`config.mk`:
```
export PLATFORM = ihp-sg13g2
export DESIGN_NAME = adder_pipe_flat
export DESIGN_NICKNAME = d
export VERILOG_FILES = /design/src/rtl/adder_pipe_if.sv /design/src/rtl/adder_pipe.sv /design/src/flat_wrapper.sv
export SDC_FILE = /design/constraint.sdc
export NUM_CORES = 1
export LEC_CHECK = 0
export BUFFER_PORTS_ARGS = -buffer_cell sg13g2_buf_2
export CORE_MARGIN = 22
export CORE_UTILIZATION = 54
export DETAILED_ROUTE_END_ITERATION = 10
export GPL_TIMING_DRIVEN = 0
export PLACE_DENSITY = 0.86
export REMOVE_ABC_BUFFERS = 1
export SYNTH_ARGS = -nofsm -noshare
export SYNTH_HDL_FRONTEND = slang
export SYNTH_SLANG_ARGS = --single-unit
```
`constraint.sdc`:
```
create_clock -name clk -period 0.95 [get_ports clk]
set_input_delay 0.1425 -clock clk [delete_from_list [all_inputs] [get_ports clk]]
set_output_delay 0.1425 -clock clk [all_outputs]
set_load 0.01 [all_outputs]
```
`src/rtl/adder_pipe_if.sv`:
```
// adder_pipe_if: operand/result bus for adder_pipe.
//   Handshake: a transfer happens on a rising clk edge where valid && ready
//   are both high. A producer holding valid keeps its payload stable until
//   that edge; ready may depend combinationally on the other side's ready.
//   master = operand producer + result consumer, slave = the adder.
interface adder_pipe_if #(
  parameter int N = 8
);
  logic         in_valid;
  logic         in_ready;
  logic [N-1:0] A;
  logic [N-1:0] B;
  logic         Cin;
  logic         out_valid;
  logic         out_ready;
  logic [N-1:0] Sum;
  logic         Cout;
  logic         Ovf;

  modport master (
    output in_valid, A, B, Cin, out_ready,
    input  in_ready, out_valid, Sum, Cout, Ovf
  );

  modport slave (
    input  in_valid, A, B, Cin, out_ready,
    output in_ready, out_valid, Sum, Cout, Ovf
  );
endinterface

```
`src/rtl/adder_pipe.sv`:
```
// adder_pipe: two-stage pipelined N-bit adder, Sum = A + B + Cin.
//   Stage 1 ripples the low half (bits H-1:0) and registers the carry out of
//   bit H-1 together with the operand high halves; stage 2 ripples the high
//   half from that carry and registers Sum/Cout/Ovf, which drive the outputs
//   directly. Each bit position is a full-adder cell.
//   N must be even and >= 2; H = N/2.
//   Optional build macro ADDER_PIPE_SAT_EN: stage 2 clamps Sum to the signed
//   max/min when the add overflows; Cout/Ovf still describe the raw add.
//   Without the macro Sum is the raw modulo-2^N result.
module adder_pipe #(
  parameter int N = 8
) (
  input  logic         clk,
  input  logic         rst,
  adder_pipe_if.slave  bus
);

  localparam int H = N / 2;

  // Full-adder cell: returns {carry_out, sum_bit}.
  function automatic logic [1:0] full_adder(input logic a, input logic b, input logic ci);
    logic s;
    logic co;
    s  = a ^ b ^ ci;
    co = (a & b) | (a & ci) | (b & ci);
    return {co, s};
  endfunction

  // Stage 1 registers
  logic         s1_valid;
  logic [H-1:0] s1_lo;
  logic         s1_c;
  logic [H-1:0] s1_ahi;
  logic [H-1:0] s1_bhi;

  // Stage 2 registers (these are the outputs)
  logic         s2_valid;
  logic [N-1:0] s2_sum;
  logic         s2_cout;
  logic         s2_ovf;

  // Advance controls: a stage may load when it is empty or its content
  // leaves this cycle. Stage 1 can drain into a stage 2 that is draining,
  // so a full pipe with out_ready=1 still accepts a new operand.
  logic s1_adv;
  logic s2_adv;

  assign s2_adv = ~s2_valid | bus.out_ready;
  assign s1_adv = ~s1_valid | s2_adv;

  assign bus.in_ready  = s1_adv;
  assign bus.out_valid = s2_valid;
  assign bus.Sum       = s2_sum;
  assign bus.Cout      = s2_cout;
  assign bus.Ovf       = s2_ovf;

  // Low-half carry chain from Cin over A/B bits H-1:0.
  logic [H:0]   lo_c;
  logic [H-1:0] lo_sum;

  // Ripple the low half through H full-adder cells.
  always_comb begin
    lo_c    = '0;
    lo_sum  = '0;
    lo_c[0] = bus.Cin;
    for (int i = 0; i < H; i++) begin
      {lo_c[i+1], lo_sum[i]} = full_adder(bus.A[i], bus.B[i], lo_c[i]);
    end
  end

  // High-half carry chain, fed by the carry registered in stage 1.
  logic [H:0]   hi_c;
  logic [H-1:0] hi_sum;

  // Ripple the high half through H full-adder cells.
  always_comb begin
    hi_c    = '0;
    hi_sum  = '0;
    hi_c[0] = s1_c;
    for (int i = 0; i < H; i++) begin
      {hi_c[i+1], hi_sum[i]} = full_adder(s1_ahi[i], s1_bhi[i], hi_c[i]);
    end
  end

  logic [N-1:0] raw_sum;
  logic         cout_next;
  logic         ovf_next;
  logic [N-1:0] sum_next;

  assign raw_sum   = {hi_sum, s1_lo};
  assign cout_next = hi_c[H];
  // Signed overflow: operands share a sign and the result's sign differs.
  assign ovf_next  = (s1_ahi[H-1] == s1_bhi[H-1]) && (hi_sum[H-1] != s1_ahi[H-1]);

`ifdef ADDER_PIPE_SAT_EN
  // Overflow with a non-negative A can only go past the max positive value,
  // with a negative A only past the min negative value.
  logic [N-1:0] sat_val;
  assign sat_val  = s1_ahi[H-1] ? {1'b1, {(N-1){1'b0}}} : {1'b0, {(N-1){1'b1}}};
  assign sum_next = ovf_next ? sat_val : raw_sum;
`else
  assign sum_next = raw_sum;
`endif

  // Stage 1: capture the low-half result and operand high halves on advance.
  always_ff @(posedge clk) begin
    if (rst) begin
      s1_valid <= 1'b0;
      s1_lo    <= '0;
      s1_c     <= 1'b0;
      s1_ahi   <= '0;
      s1_bhi   <= '0;
    end else if (s1_adv) begin
      s1_valid <= bus.in_valid;
      s1_lo    <= lo_sum;
      s1_c     <= lo_c[H];
      s1_ahi   <= bus.A[N-1:H];
      s1_bhi   <= bus.B[N-1:H];
    end
  end

  // Stage 2: finish the high half and register the visible result on advance.
  always_ff @(posedge clk) begin
    if (rst) begin
      s2_valid <= 1'b0;
      s2_sum   <= '0;
      s2_cout  <= 1'b0;
      s2_ovf   <= 1'b0;
    end else if (s2_adv) begin
      s2_valid <= s1_valid;
      s2_sum   <= sum_next;
      s2_cout  <= cout_next;
      s2_ovf   <= ovf_next;
    end
  end

endmodule

```
`src/flat_wrapper.sv`:
```
// flat-port wrapper written by rule: the top's interface ports become plain ports
module adder_pipe_flat 
#(
  parameter int N = 8
)
  (clk, rst, bus_in_valid, bus_A, bus_B, bus_Cin, bus_out_ready, bus_in_ready, bus_out_valid, bus_Sum, bus_Cout, bus_Ovf);
  adder_pipe_if #(.N(N)) bus_i ();
  input  logic clk;
  input  logic rst;
  input wire logic [$bits(bus_i.in_valid)-1:0] bus_in_valid;
  input wire logic [$bits(bus_i.A)-1:0] bus_A;
  input wire logic [$bits(bus_i.B)-1:0] bus_B;
  input wire logic [$bits(bus_i.Cin)-1:0] bus_Cin;
  input wire logic [$bits(bus_i.out_ready)-1:0] bus_out_ready;
  output wire logic [$bits(bus_i.in_ready)-1:0] bus_in_ready;
  output wire logic [$bits(bus_i.out_valid)-1:0] bus_out_valid;
  output wire logic [$bits(bus_i.Sum)-1:0] bus_Sum;
  output wire logic [$bits(bus_i.Cout)-1:0] bus_Cout;
  output wire logic [$bits(bus_i.Ovf)-1:0] bus_Ovf;
  assign bus_i.in_valid = bus_in_valid;
  assign bus_i.A = bus_A;
  assign bus_i.B = bus_B;
  assign bus_i.Cin = bus_Cin;
  assign bus_i.out_ready = bus_out_ready;
  assign bus_in_ready = bus_i.in_ready;
  assign bus_out_valid = bus_i.out_valid;
  assign bus_Sum = bus_i.Sum;
  assign bus_Cout = bus_i.Cout;
  assign bus_Ovf = bus_i.Ovf;
  adder_pipe #(.N(N)) u_core (.clk(clk), .rst(rst), .bus(bus_i));
endmodule
```
`ihp-sg13g2_excerpts/config.mk`:
```
# From ihp-sg13g2/config.mk (excerpt)
# A value set with ?= is a default, which the design's own settings replace.
export DONT_USE_CELLS += \
sg13g2_lgcp_1 \
sg13g2_sighold \
sg13g2_slgcp_1 \
sg13g2_dfrbp_2
export CORE_MARGIN ?= 17.5
export PLACE_DENSITY ?= 0.65
export MIN_ROUTING_LAYER    ?= Metal2
export MAX_ROUTING_LAYER    ?= Metal5
```
`ihp-sg13g2_excerpts/tech.lef`:
```
# From ihp-sg13g2/lef/sg13g2_tech.lef (excerpt)
LAYER Metal2
  TYPE ROUTING ;
  DIRECTION VERTICAL ;
  PITCH 0.48 ;
  WIDTH 0.20 ;
END Metal2
LAYER Metal3
  TYPE ROUTING ;
  DIRECTION HORIZONTAL ;
  PITCH 0.42 ;
  WIDTH 0.20 ;
END Metal3
LAYER Metal4
  TYPE ROUTING ;
  DIRECTION VERTICAL ;
  PITCH 0.48 ;
  WIDTH 0.20 ;
END Metal4
LAYER Metal5
  TYPE ROUTING ;
  DIRECTION HORIZONTAL ;
  PITCH 0.42 ;
  WIDTH 0.20 ;
END Metal5
# From ihp-sg13g2/lef/sg13g2_stdcell.lef (excerpt)
SITE CoreSite
  CLASS CORE ;
  SIZE 0.48 BY 3.78 ;
END CoreSite
```
`ihp-sg13g2_excerpts/setRC.tcl`:
```
# From ihp-sg13g2/setRC.tcl (excerpt)
# Resistance in kohm and capacitance in pF, per um of wire. Final timing uses extracted values instead.
set_layer_rc -layer Metal2 -resistance 2.53519E-03 -capacitance 1.69121E-04
set_layer_rc -layer Metal3 -resistance 1.54329E-03 -capacitance 1.82832E-04
set_layer_rc -layer Metal4 -resistance 6.31424E-04 -capacitance 1.66454E-04
set_layer_rc -layer Metal5 -resistance 6.84051E-04 -capacitance 8.57431E-05
set_wire_rc -signal -resistance 2.07259E-03 -capacitance 1.73072E-04
set_wire_rc -clock -resistance 2.48603E-03 -capacitance 1.44812E-04
```
`ihp-sg13g2_excerpts/cells.lib`:
```
/* Parts of the Liberty data used for synthesis and timing (excerpt, values as in the source).
   Cells: for some kinds of gate, the type with the most total area after synthesis (run 1). Some
   cells of the worst setup path after synthesis (run 1) are included. Some of that path's arcs have
   their delay table, with only the index points near the path's slews and loads. Of an arc's
   conditions, only those that set its delay on the path are kept. Other cells, attributes and
   tables are omitted. */
/* ihp-sg13g2/lib/sg13g2_stdcell_typ_1p20V_25C.lib */
library (sg13g2_stdcell_typ_1p20V_25C) {
  delay_model : table_lookup;
  capacitive_load_unit (1,pf);
  leakage_power_unit : "1pW";
  time_unit : "1ns";
  voltage_unit : "1V";
  nom_temperature : 25;
  nom_voltage : 1.2;
  operating_conditions (sg13g2_stdcell_typ_1p20V_25C) {
    process : 1;
    temperature : 25;
    voltage : 1.2;
  }
  lu_table_template (TIMING_DELAY_7x7ds1) {
    variable_1 : input_net_transition;
    variable_2 : total_output_net_capacitance;
  }
  cell (sg13g2_a21o_1) {
    area : 12.7008;
    pin (X) {
      direction : "output";
      function : "((A1*A2)+B1)";
      timing () {
        related_pin : "A2";
        timing_sense : positive_unate;
        timing_type : combinational;
        when : "!B1";
        cell_rise (TIMING_DELAY_7x7ds1) {
          index_1 ("0.0966, 0.174");
          index_2 ("0.001, 0.0234");
          values ( \
            "0.117911, 0.188922", \
            "0.142171, 0.214277" \
          );
        }
      }
    }
    pin (A1) {
      direction : "input";
      capacitance : 0.00271758;
    }
    pin (A2) {
      direction : "input";
      capacitance : 0.00280734;
    }
    pin (B1) {
      direction : "input";
      capacitance : 0.00263163;
    }
  }
  cell (sg13g2_a21oi_1) {
    area : 9.072;
    cell_leakage_power : 114.477;
    pin (Y) {
      direction : "output";
      function : "!((A1*A2)+B1)";
      timing () {
        related_pin : "A1";
        timing_sense : negative_unate;
        timing_type : combinational;
        cell_fall (TIMING_DELAY_7x7ds1) {
          index_1 ("0.0966, 0.174");
          index_2 ("0.001, 0.0234");
          values ( \
            "0.0686326, 0.176287", \
            "0.0868663, 0.213236" \
          );
        }
      }
      timing () {
        related_pin : "A2";
        timing_sense : negative_unate;
        timing_type : combinational;
        cell_fall (TIMING_DELAY_7x7ds1) {
          index_1 ("0.0186, 0.0966, 0.174");
          index_2 ("0.001, 0.0234");
          values ( \
            "0.0437264, 0.138243", \
            "0.0725252, 0.175583", \
            "0.0914559, 0.207923" \
          );
        }
      }
    }
    pin (A1) {
      direction : "input";
      capacitance : 0.00301392;
    }
    pin (A2) {
      direction : "input";
      capacitance : 0.00304949;
    }
    pin (B1) {
      direction : "input";
      capacitance : 0.00287829;
    }
  }
  cell (sg13g2_dfrbpq_1) {
    area : 48.9888;
    cell_leakage_power : 510.516;
    pin (Q) {
      direction : "output";
      function : "IQ";
      timing () {
        related_pin : "CLK";
        timing_sense : non_unate;
        timing_type : rising_edge;
        cell_fall (TIMING_DELAY_7x7ds1) {
          index_1 ("0.0186, 0.0966, 0.174");
          index_2 ("0.001, 0.0234, 0.039");
          values ( \
            "0.154285, 0.209118, 0.243731", \
            "0.191894, 0.246853, 0.281603", \
            "0.217177, 0.272107, 0.306819" \
          );
        }
      }
    }
    pin (CLK) {
      direction : "input";
      capacitance : 0.00276968;
    }
    pin (D) {
      direction : "input";
      capacitance : 0.00141962;
    }
    pin (RESET_B) {
      direction : "input";
      capacitance : 0.00508666;
    }
    ff (IQ,IQN) {
      clear : "RESET_B'";
      clocked_on : "CLK";
      next_state : "D";
    }
  }
  cell (sg13g2_nand2_1) {
    area : 7.2576;
    cell_leakage_power : 81.2456;
    pin (Y) {
      direction : "output";
      function : "!(A*B)";
    }
    pin (A) {
      direction : "input";
      capacitance : 0.00288593;
    }
    pin (B) {
      direction : "input";
      capacitance : 0.00297812;
    }
  }
  cell (sg13g2_nor3_2) {
    area : 16.3296;
    pin (Y) {
      direction : "output";
      function : "!(A+B+C)";
      timing () {
        related_pin : "A";
        timing_sense : negative_unate;
        timing_type : combinational;
        cell_rise (TIMING_DELAY_7x7ds1) {
          index_1 ("0.0186, 0.0966, 0.174");
          index_2 ("0.001, 0.0468");
          values ( \
            "0.0698204, 0.274513", \
            "0.0948904, 0.301871", \
            "0.109775, 0.323608" \
          );
        }
      }
    }
    pin (A) {
      direction : "input";
      capacitance : 0.00575969;
    }
    pin (B) {
      direction : "input";
      capacitance : 0.0057518;
    }
    pin (C) {
      direction : "input";
      capacitance : 0.00557185;
    }
  }
  cell (sg13g2_o21ai_1) {
    area : 9.072;
    pin (Y) {
      direction : "output";
      function : "!((A1+A2)*B1)";
      timing () {
        related_pin : "A2";
        timing_sense : negative_unate;
        timing_type : combinational;
        cell_rise (TIMING_DELAY_7x7ds1) {
          index_1 ("0.0186, 0.0966");
          index_2 ("0.001, 0.0234");
          values ( \
            "0.0584838, 0.216364", \
            "0.0878974, 0.251992" \
          );
        }
      }
    }
    pin (A1) {
      direction : "input";
      capacitance : 0.00337155;
    }
    pin (A2) {
      direction : "input";
      capacitance : 0.0033406;
    }
    pin (B1) {
      direction : "input";
      capacitance : 0.00320963;
    }
  }
}
```
# ---- The excerpt's cells in the synthesized netlist (run 1)
# cell_type count total_area_um2
set synth_cells_by_type {}
lappend synth_cells_by_type {dfrbpq_1 25 1224.7}
lappend synth_cells_by_type {nand2_1 34 246.8}
lappend synth_cells_by_type {a21oi_1 25 226.8}
lappend synth_cells_by_type {o21ai_1 11 99.8}
lappend synth_cells_by_type {a21o_1 4 50.8}
lappend synth_cells_by_type {nor3_2 1 16.3}
lappend synth_cells_by_type {{other types (23)} 61 615.0}
lappend synth_cells_by_type {{all cells} 161 2480.2}

# ---- Cell delays on the worst setup path before layout (run 1)
# OpenSTA, ideal clock, no wires.
dict set report synth_path_start {
  path_type {reg-to-reg}
  launch_clock_arrival_ns 0.0000
}
# cell_type arc edge_in_out input_slew_ns fanout output_load_pF cell_delay_ns
set synth_arcs {}
lappend synth_arcs {dfrbpq_1 {CLK to Q} {rise to fall} 0.0000 6 0.0206 0.1934}
lappend synth_arcs {o21ai_1 {A2 to Y} {fall to rise} 0.0708 3 0.0090 0.1357}
lappend synth_arcs {a21oi_1 {A1 to Y} {rise to fall} 0.1288 1 0.0058 0.1011}
lappend synth_arcs {nor3_2 {A to Y} {fall to rise} 0.0718 4 0.0116 0.1349}
lappend synth_arcs {a21o_1 {A2 to X} {rise to rise} 0.1169 1 0.0031 0.1309}
lappend synth_arcs {a21oi_1 {A2 to Y} {rise to fall} 0.0302 1 0.0014 0.0499}
dict set report synth_path_end {
  arrival_ns 0.7458
  required_time_ns 0.8214
  setup_slack_ns 0.0756
}

==> results of run 1 <==
## routing by layer
layer,wire length (µm),vias up,part of all wire [%],GRT usage [%]
Metal2,3400,617,55,17.9
Metal3,2200,79,36,8.37
Metal4,579,0,9.4,0.932
Metal5,0,-,0,0
Metal1,-,706,-,-
## area by class of cell
| type | count | area, µm² |
|---|---|---|
| Multi-Input combinational cell | 123 | 1240 |
| Sequential cell | 25 | 1240 |
| Fill cell | 171 | 894 |
| Timing Repair Buffer | 59 | 689 |
| Tie cell | 25 | 181 |
| Clock buffer | 5 | 45.4 |
| Inverter | 6 | 45.4 |
| Clock inverter | 3 | 16.3 |
## cell families after synthesis
family	synth area share, %
and+or+nand+nor	22.5
xor gates and xnor gates	7.61
other	0.293
DFF	49.4
buffers and inverters	3.51
AOI/OAI and AO/OA	16.7
## critical path: cells and delay by family (launching register included)
kind / cells / cell delay, ps
buffers and inverters: 5 / 350
and+or+nand+nor: 2 / 140
DFF: 1 / 210
## metrics by stage
stage / cell area, µm² / std cells
2_1_floorplan: 2600 / 179
3_3_place_gp: 2890 / 211
3_5_place_dp: 2960 / 221
4_1_cts: 3240 / 244
5_1_grt: 3450 / 246
6_report: 3450 / 246
## state kept, by name (all words and copies together) (netlist names)
name                  cells
u_core.bus.Cout           1
u_core.bus.Ovf            1
u_core.bus.Sum            8
u_core.bus.out_valid      1
u_core.s1_ahi             4
u_core.s1_bhi             4
u_core.s1_c               1
u_core.s1_lo              4
u_core.s1_valid           1
## where the power goes
part           total, µW  switching (µW)  internal, µW
clock                335             220           116
combinational        318             170           148
sequential          1540            36.2          1510
## layout by cell type, fill, tap and decap left out, types with 10 or more instances in the layout
cell,Yosys,routed
a21oi_1,25,15
dfrbpq_1,25,19
buf_2,1,41
o21ai_1,11,11
nand2_1,34,28
buf_1,4,12
tiehi,1,25
xnor2_1,10,10
nor2_1,12,11
a21oi_2,0,10
## timing repair
item | 4_1_cts | 5_1_grt
pin swaps | 6 | 16
setup buffers | 18 | 4
endpoints found under the setup margin | 19 | 22
hold buffers | 0 | 0
resized for setup | 20 | 33
## final timing paths
path	end	slack [ps]	cells past startpoint
worst max-delay path	bus_in_ready	-90	7
worst min-delay path	u_core.s1_bhi[0]	100	2
worst max register to register	u_core.bus.Cout	-80	6
worst min register to register	u_core.bus.Sum[5]	310	2
==> flow_metrics.py, run 1 <==
metrics = {
    "clock_network": {
        "cts_made_buffers": 5,
        "cts_root_buf": "buf_2",
        "insertion_delay_ps": 200,
        "clk_path_buf_depth": 2,
        "clkTransAtPathRegs_ps": 70,
        "ctsHtreeMaxLevel": 2,
        "clock_sink_count": 25,
        "cts_tree": "built",
    },
    "yosys": {
        "synthesis.area_um2": 2480,
        "post-synth-top-count-cell": "nand2_1",
        "synth-seq-cells": 25,
        "synth_area_leaders": "dfrbpq_1, nand2_1, a21oi_1",
        "synth_top_cell_by_area": "dfrbpq_1",
        "synth_top_cell_area_share_pct": 49.4,
        "synth_common_cells": "nand2_1, a21oi_1, dfrbpq_1, nor2_1, o21ai_1",
        "syn_area_per_cell_um2": 15.4,
        "ys_seq_area_share_pct": 49.4,
        "ys_types": 29,
        "synthCells": 161,
        "synthFlopType": "dfrbpq_1",
        "ys_warn_count": 1,
    },
    "power_and_ir_drop": {
        "p_leak_uw": 0.0832,
        "powerDensity_nw_per_um2": 636,
        "ir_drop_mv": 5.66,
        "power_uw": 2200,
    },
    "drt": {
        "drc": 0,
        "ant_nets": 0,
        "dr.pass1.iters": 4,
        "vias_per_cell": 5.70,
        "wl_mm": 6.18,
        "wire_per_inst_um": 25.1,
        "drt_iter0_drc": 105,
        "vias": 1402,
    },
    "setup_path": {
        "start_kind": "flip-flop",
        "startpoint": "u_core.bus.out_valid",
        "endpoint_kind": "primary output",
        "critPathMostFrequentCell": "buf_8",
        "crit_chain": "nand2b_2, buf_8, nor2_2, buf_8, inv_8, buf_16, buf_8",
        "arrival_ps": 900,
        "cp_max_fo": 2,
        "path_class": "flip-flop to primary output",
        "required_ps": 810,
        "cp_slowest_cell": "dfrbpq_2",
        "reg2reg_from": "u_core.s1_ahi[0]",
        "max_stage_delay_ps": 210,
    },
    "floorplanning": {
        "core_um2": 4350,
        "initial_core_util_pct": 57.0,
        "rows": 17,
        "die-width_um": 112,
        "n_tap_cell": 0,
        "die_area_um2": 12500,
        "io_pins": 33,
        "die_h_um": 112,
    },
    "sta": {
        "fin_setup_tns_ps": -531,
        "skew_ps": 3.19,
        "period_share_pct": 110,
        "setup_viol": 11,
        "hold_viol": 0,
        "worst_slew_margin_rel_pct": 90.4,
        "hold_ws_ps": 98.3,
        "drv_slew": 0,
        "fin_ws_ps": -93.9,
        "fmax_ghz": 0.958,
        "period_needed_ps": 1040,
        "worstMarginPinSlew_ps": 240,
        "grt_setup_unrepaired": "yes",
        "drv_fanout": 0,
    },
    "grt": {
        "grt_max_degree": 9,
        "antenna_found_initial": 0,
        "grt_pass1_vias": 1364,
        "track_usage_pct": 6.46,
        "overflow": 0,
        "grt_first_pass_wirelength_mm": 8.81,
    },
    "min_path": {
        "hold_start": "rst",
        "hp-class": "input pin to flip-flop",
    },
    "placed_design": {
        "hpwl_mm": 4.22,
        "pre_cts_ws_ps": -310,
        "gp_congestion": 0.512,
        "portBuffers": 32,
    },
    "outcome": {
        "status": "finished, violations left",
        "violations": "setup timing",
    },
    "layout": {
        "drive_above_1_share_pct": 32.5,
        "diodes": 0,
        "utilization_pct": 79.4,
        "fin_nets": 266,
        "area_delta_synth_final_pct": 39.3,
    },
    "flow_run": {
        "drv_cap": 0,
    },
}
No activity file was read; power rests on OpenSTA's default activity.
==> inputs of run 2 (changes only) <==
ABC_AREA = 1   (was default)
PLACE_DENSITY = 0.87   (was 0.86)
==> run 2 against run 1 <==
Against the previous run: the flow still finishes with violations (setup timing); critical path depth up 3; first-iteration DRC count decreased by 16%; non-clock buffer count is 3 lower; critical endpoint is now u_core.s1_ahi[1]; highest routed layer unchanged.
==> flow_metrics.py, run 2 <==
metrics = {
    "grt": {
        "overflow": 0,
        "antenna_found_initial": 0,
        "grt_first_pass_wirelength_mm": 7.11,
        "grt_pass1_vias": 1154,
        "track_usage_pct": 5.32,
        "grt_max_degree": 9,
    },
    "floorplanning": {
        "die_area_um2": 12300,
        "rows": 17,
        "io_pins": 33,
        "die-width_um": 111,
        "die_h_um": 111,
        "core_um2": 4260,
        "n_tap_cell": 0,
        "initial_core_util_pct": 56.5,
    },
    "placed_design": {
        "gp_congestion": 0.532,
        "hpwl_mm": 3.28,
        "dpl_cell_area_um2": 2850,
        "placed_cells": 221,
        "portBuffers": 32,
    },
    "yosys": {
        "synthCells": 161,
        "synth-seq-cells": 25,
        "ys_warn_count": 1,
        "ys_seq_area_share_pct": 50.9,
        "synth_top_cell_area_share_pct": 50.9,
        "post-synth-top-count-cell": "nand2_1",
        "synth_common_cells": "nand2_1, dfrbpq_1, a21oi_1, inv_1, o21ai_1",
        "synthesis.area_um2": 2400,
        "syn_area_per_cell_um2": 14.9,
        "synthFlopType": "dfrbpq_1",
        "synth_area_leaders": "dfrbpq_1, nand2_1, a21oi_1",
        "ys_types": 21,
        "synth_top_cell_by_area": "dfrbpq_1",
    },
    "setup_path": {
        "required_ps": 1050,
        "arrival_ps": 1220,
        "r2r_setup_slack_ps": -170,
        "crit_chain": "nor2b_2, buf_8, inv_8, nor2_2, buf_8, buf_16, buf_1, buf_16, o21ai_1, a21oi_1",
        "start_kind": "flip-flop",
        "reg2reg_from": "u_core.bus.out_valid",
        "critPathTopFamily": "buffers and inverters",
        "cp_max_fo": 7,
        "endpoint_kind": "flip-flop",
        "r2r_cells": 10,
        "max_stage_delay_ps": 200,
        "startpoint": "u_core.bus.out_valid",
        "cp_slowest_cell": "dfrbpq_1",
        "crit_cells": 10,
        "path_class": "flip-flop to flip-flop",
        "endpoint": "u_core.s1_ahi[1]",
        "cp_num_buf_inv": 6,
        "r2r_end": "u_core.s1_ahi[1]",
    },
    "layout": {
        "fin_cells": 243,
        "fin_area_um2": 3290,
        "multi_input_area_um2": 938,
        "fin_nets": 263,
        "layout_common_cells": "buf_2, nand2_1, inv_1, dfrbpq_1, tiehi",
        "drive_above_1_share_pct": 22.6,
        "final_common_cell": "buf_2",
        "area_delta_synth_final_pct": 36.8,
        "largest_reg_flops": 8,
        "diodes": 0,
        "final-seq-area_um2": 1220,
        "nFillCells": 180,
    },
    "clock_network": {
        "ctsHtreeMaxLevel": 2,
        "cts_root_buf": "buf_2",
        "cts_tree": "built",
        "ctsHoldBuffers": 0,
        "clock_sink_count": 25,
        "clkTransAtPathRegs_ps": 80,
        "insertion_delay_ps": 220,
        "cts_made_buffers": 5,
        "clk_path_buf_depth": 2,
    },
    "sta": {
        "period_share_pct": 118,
        "skew_ps": 8.09,
        "period_needed_ps": 1120,
        "worst_slew_margin_rel_pct": 92.2,
        "fin_ws_ps": -167,
        "fin_setup_tns_ps": -1980,
        "worstMarginPinSlew_ps": 195,
        "grt_setup_unrepaired": "yes",
        "fmax_ghz": 0.895,
        "drv_slew": 0,
        "drv_fanout": 0,
        "hold_viol": 0,
        "setup_viol": 17,
    },
    "power_and_ir_drop": {
        "p_leak_uw": 0.0861,
        "powerDensity_nw_per_um2": 655,
        "ir_drop_mv": 5.43,
    },
    "drt": {
        "drt_iter0_drc": 88,
        "metal3WireLength_mm": 1.96,
        "vias": 1304,
        "drc": 0,
        "dr.pass1.iters": 4,
        "drt-metal2-wl_mm": 2.99,
        "wire_per_inst_um": 21.7,
        "wl_metal4_um": 333,
        "ant_nets": 0,
        "vias_per_cell": 5.37,
        "wl_mm": 5.28,
    },
    "min_path": {
        "hp-class": "input pin to flip-flop",
    },
    "flow_run": {
        "drv_cap": 0,
    },
    "outcome": {
        "status": "finished, violations left",
        "violations": "setup timing",
    },
}
==> run 2: changes by cell type after synthesis, moves of 3 or more <==
cell,previous run,this run
inv_1,5,23
nand2_1,34,30
nor2_1,12,7
a21o_1,4,0
buf_8,0,3
o21ai_1,11,23
xnor2_1,10,4
==> run 2: cells by family (layout without fill, tap and decap cells) <==
group	count (synthesis)	count (layout)	synth area share, %
DFF	25	25	50.9
other	1	25	0.302
AOI/OAI and AO/OA	48	48	18.3
buffers and inverters	31	89	10.3
xor gates and xnor gates	6	6	3.62
and+or+nand+nor	50	50	16.5
==> run 2: power by group <==
group          internal [µW]  switching (µW)
Combinational            124             154
Clock                    116             233
Sequential              1500            27.4
==> run 2: what timing repair did <==
| item | 4_1_cts | 5_1_grt |
|---|---|---|
| setup endpoints to repair | 22 | 21 |
| resized for setup | 21 | 17 |
| setup buffers | 9 | 7 |
| pin swaps | 2 | 8 |
==> run 2: worst reg2reg max path, delay by kind of cell (launching register included) <==
kind / cells / stage delay [ps]
compound gates: 2 / 140
simple gates: 2 / 190
buf+inv: 6 / 490
flops: 1 / 200
==> run 2: metrics by stage <==
| stage | power [µW] | worst slack [ps] | utilization [%] | hold WS (ps) |
|---|---|---|---|---|
| final | 2160 | -167 | 77.3 | 63.0 |
| after global routing | 2230 | -261 | 77.3 | 47.8 |
| after floorplan | 1700 | -176 | - | 195 |
| after detailed placement | 1790 | -819 | 66.9 | 280 |
| after global placement | 1780 | -306 | 65.2 | 272 |
| after CTS | 2130 | -235 | 74.1 | 60.7 |
==> run 2: final cells by class <==
cell class / count / area share (%)
multi-input combinational: 104 / 28.5
timing repair buffer: 56 / 21.9
inverter: 25 / 4.96
clock buffer: 5 / 1.38
clock inverter: 3 / 0.496
tie: 25 / 5.52
sequential: 25 / 37.2
==> run 2: how the worst min path moves through the flow <==
| stage | from | endpoint | slack (ps) | cells after the start |
|---|---|---|---|---|
| finish | rst | u_core.s1_valid | 60 | 2 |
| detailed placement | u_core.bus.Sum[0] | u_core.bus.Sum[0] | 280 | 2 |
| CTS | rst | u_core.s1_valid | 60 | 2 |
| global route | rst | u_core.s1_valid | 50 | 2 |
| global placement | rst | u_core.s1_valid | 270 | 2 |
| floorplan | rst | u_core.bus.out_valid | 200 | 1 |
==> run 2: per-layer routing <==
metal / track usage, % / vias to the layer above / share of wire, %
Metal5: 0 / - / 0
Metal4: 0 / 0 / 6.3
Metal1: - / 675 / -
Metal2: 14.6 / 576 / 57
Metal3: 7.58 / 53 / 37
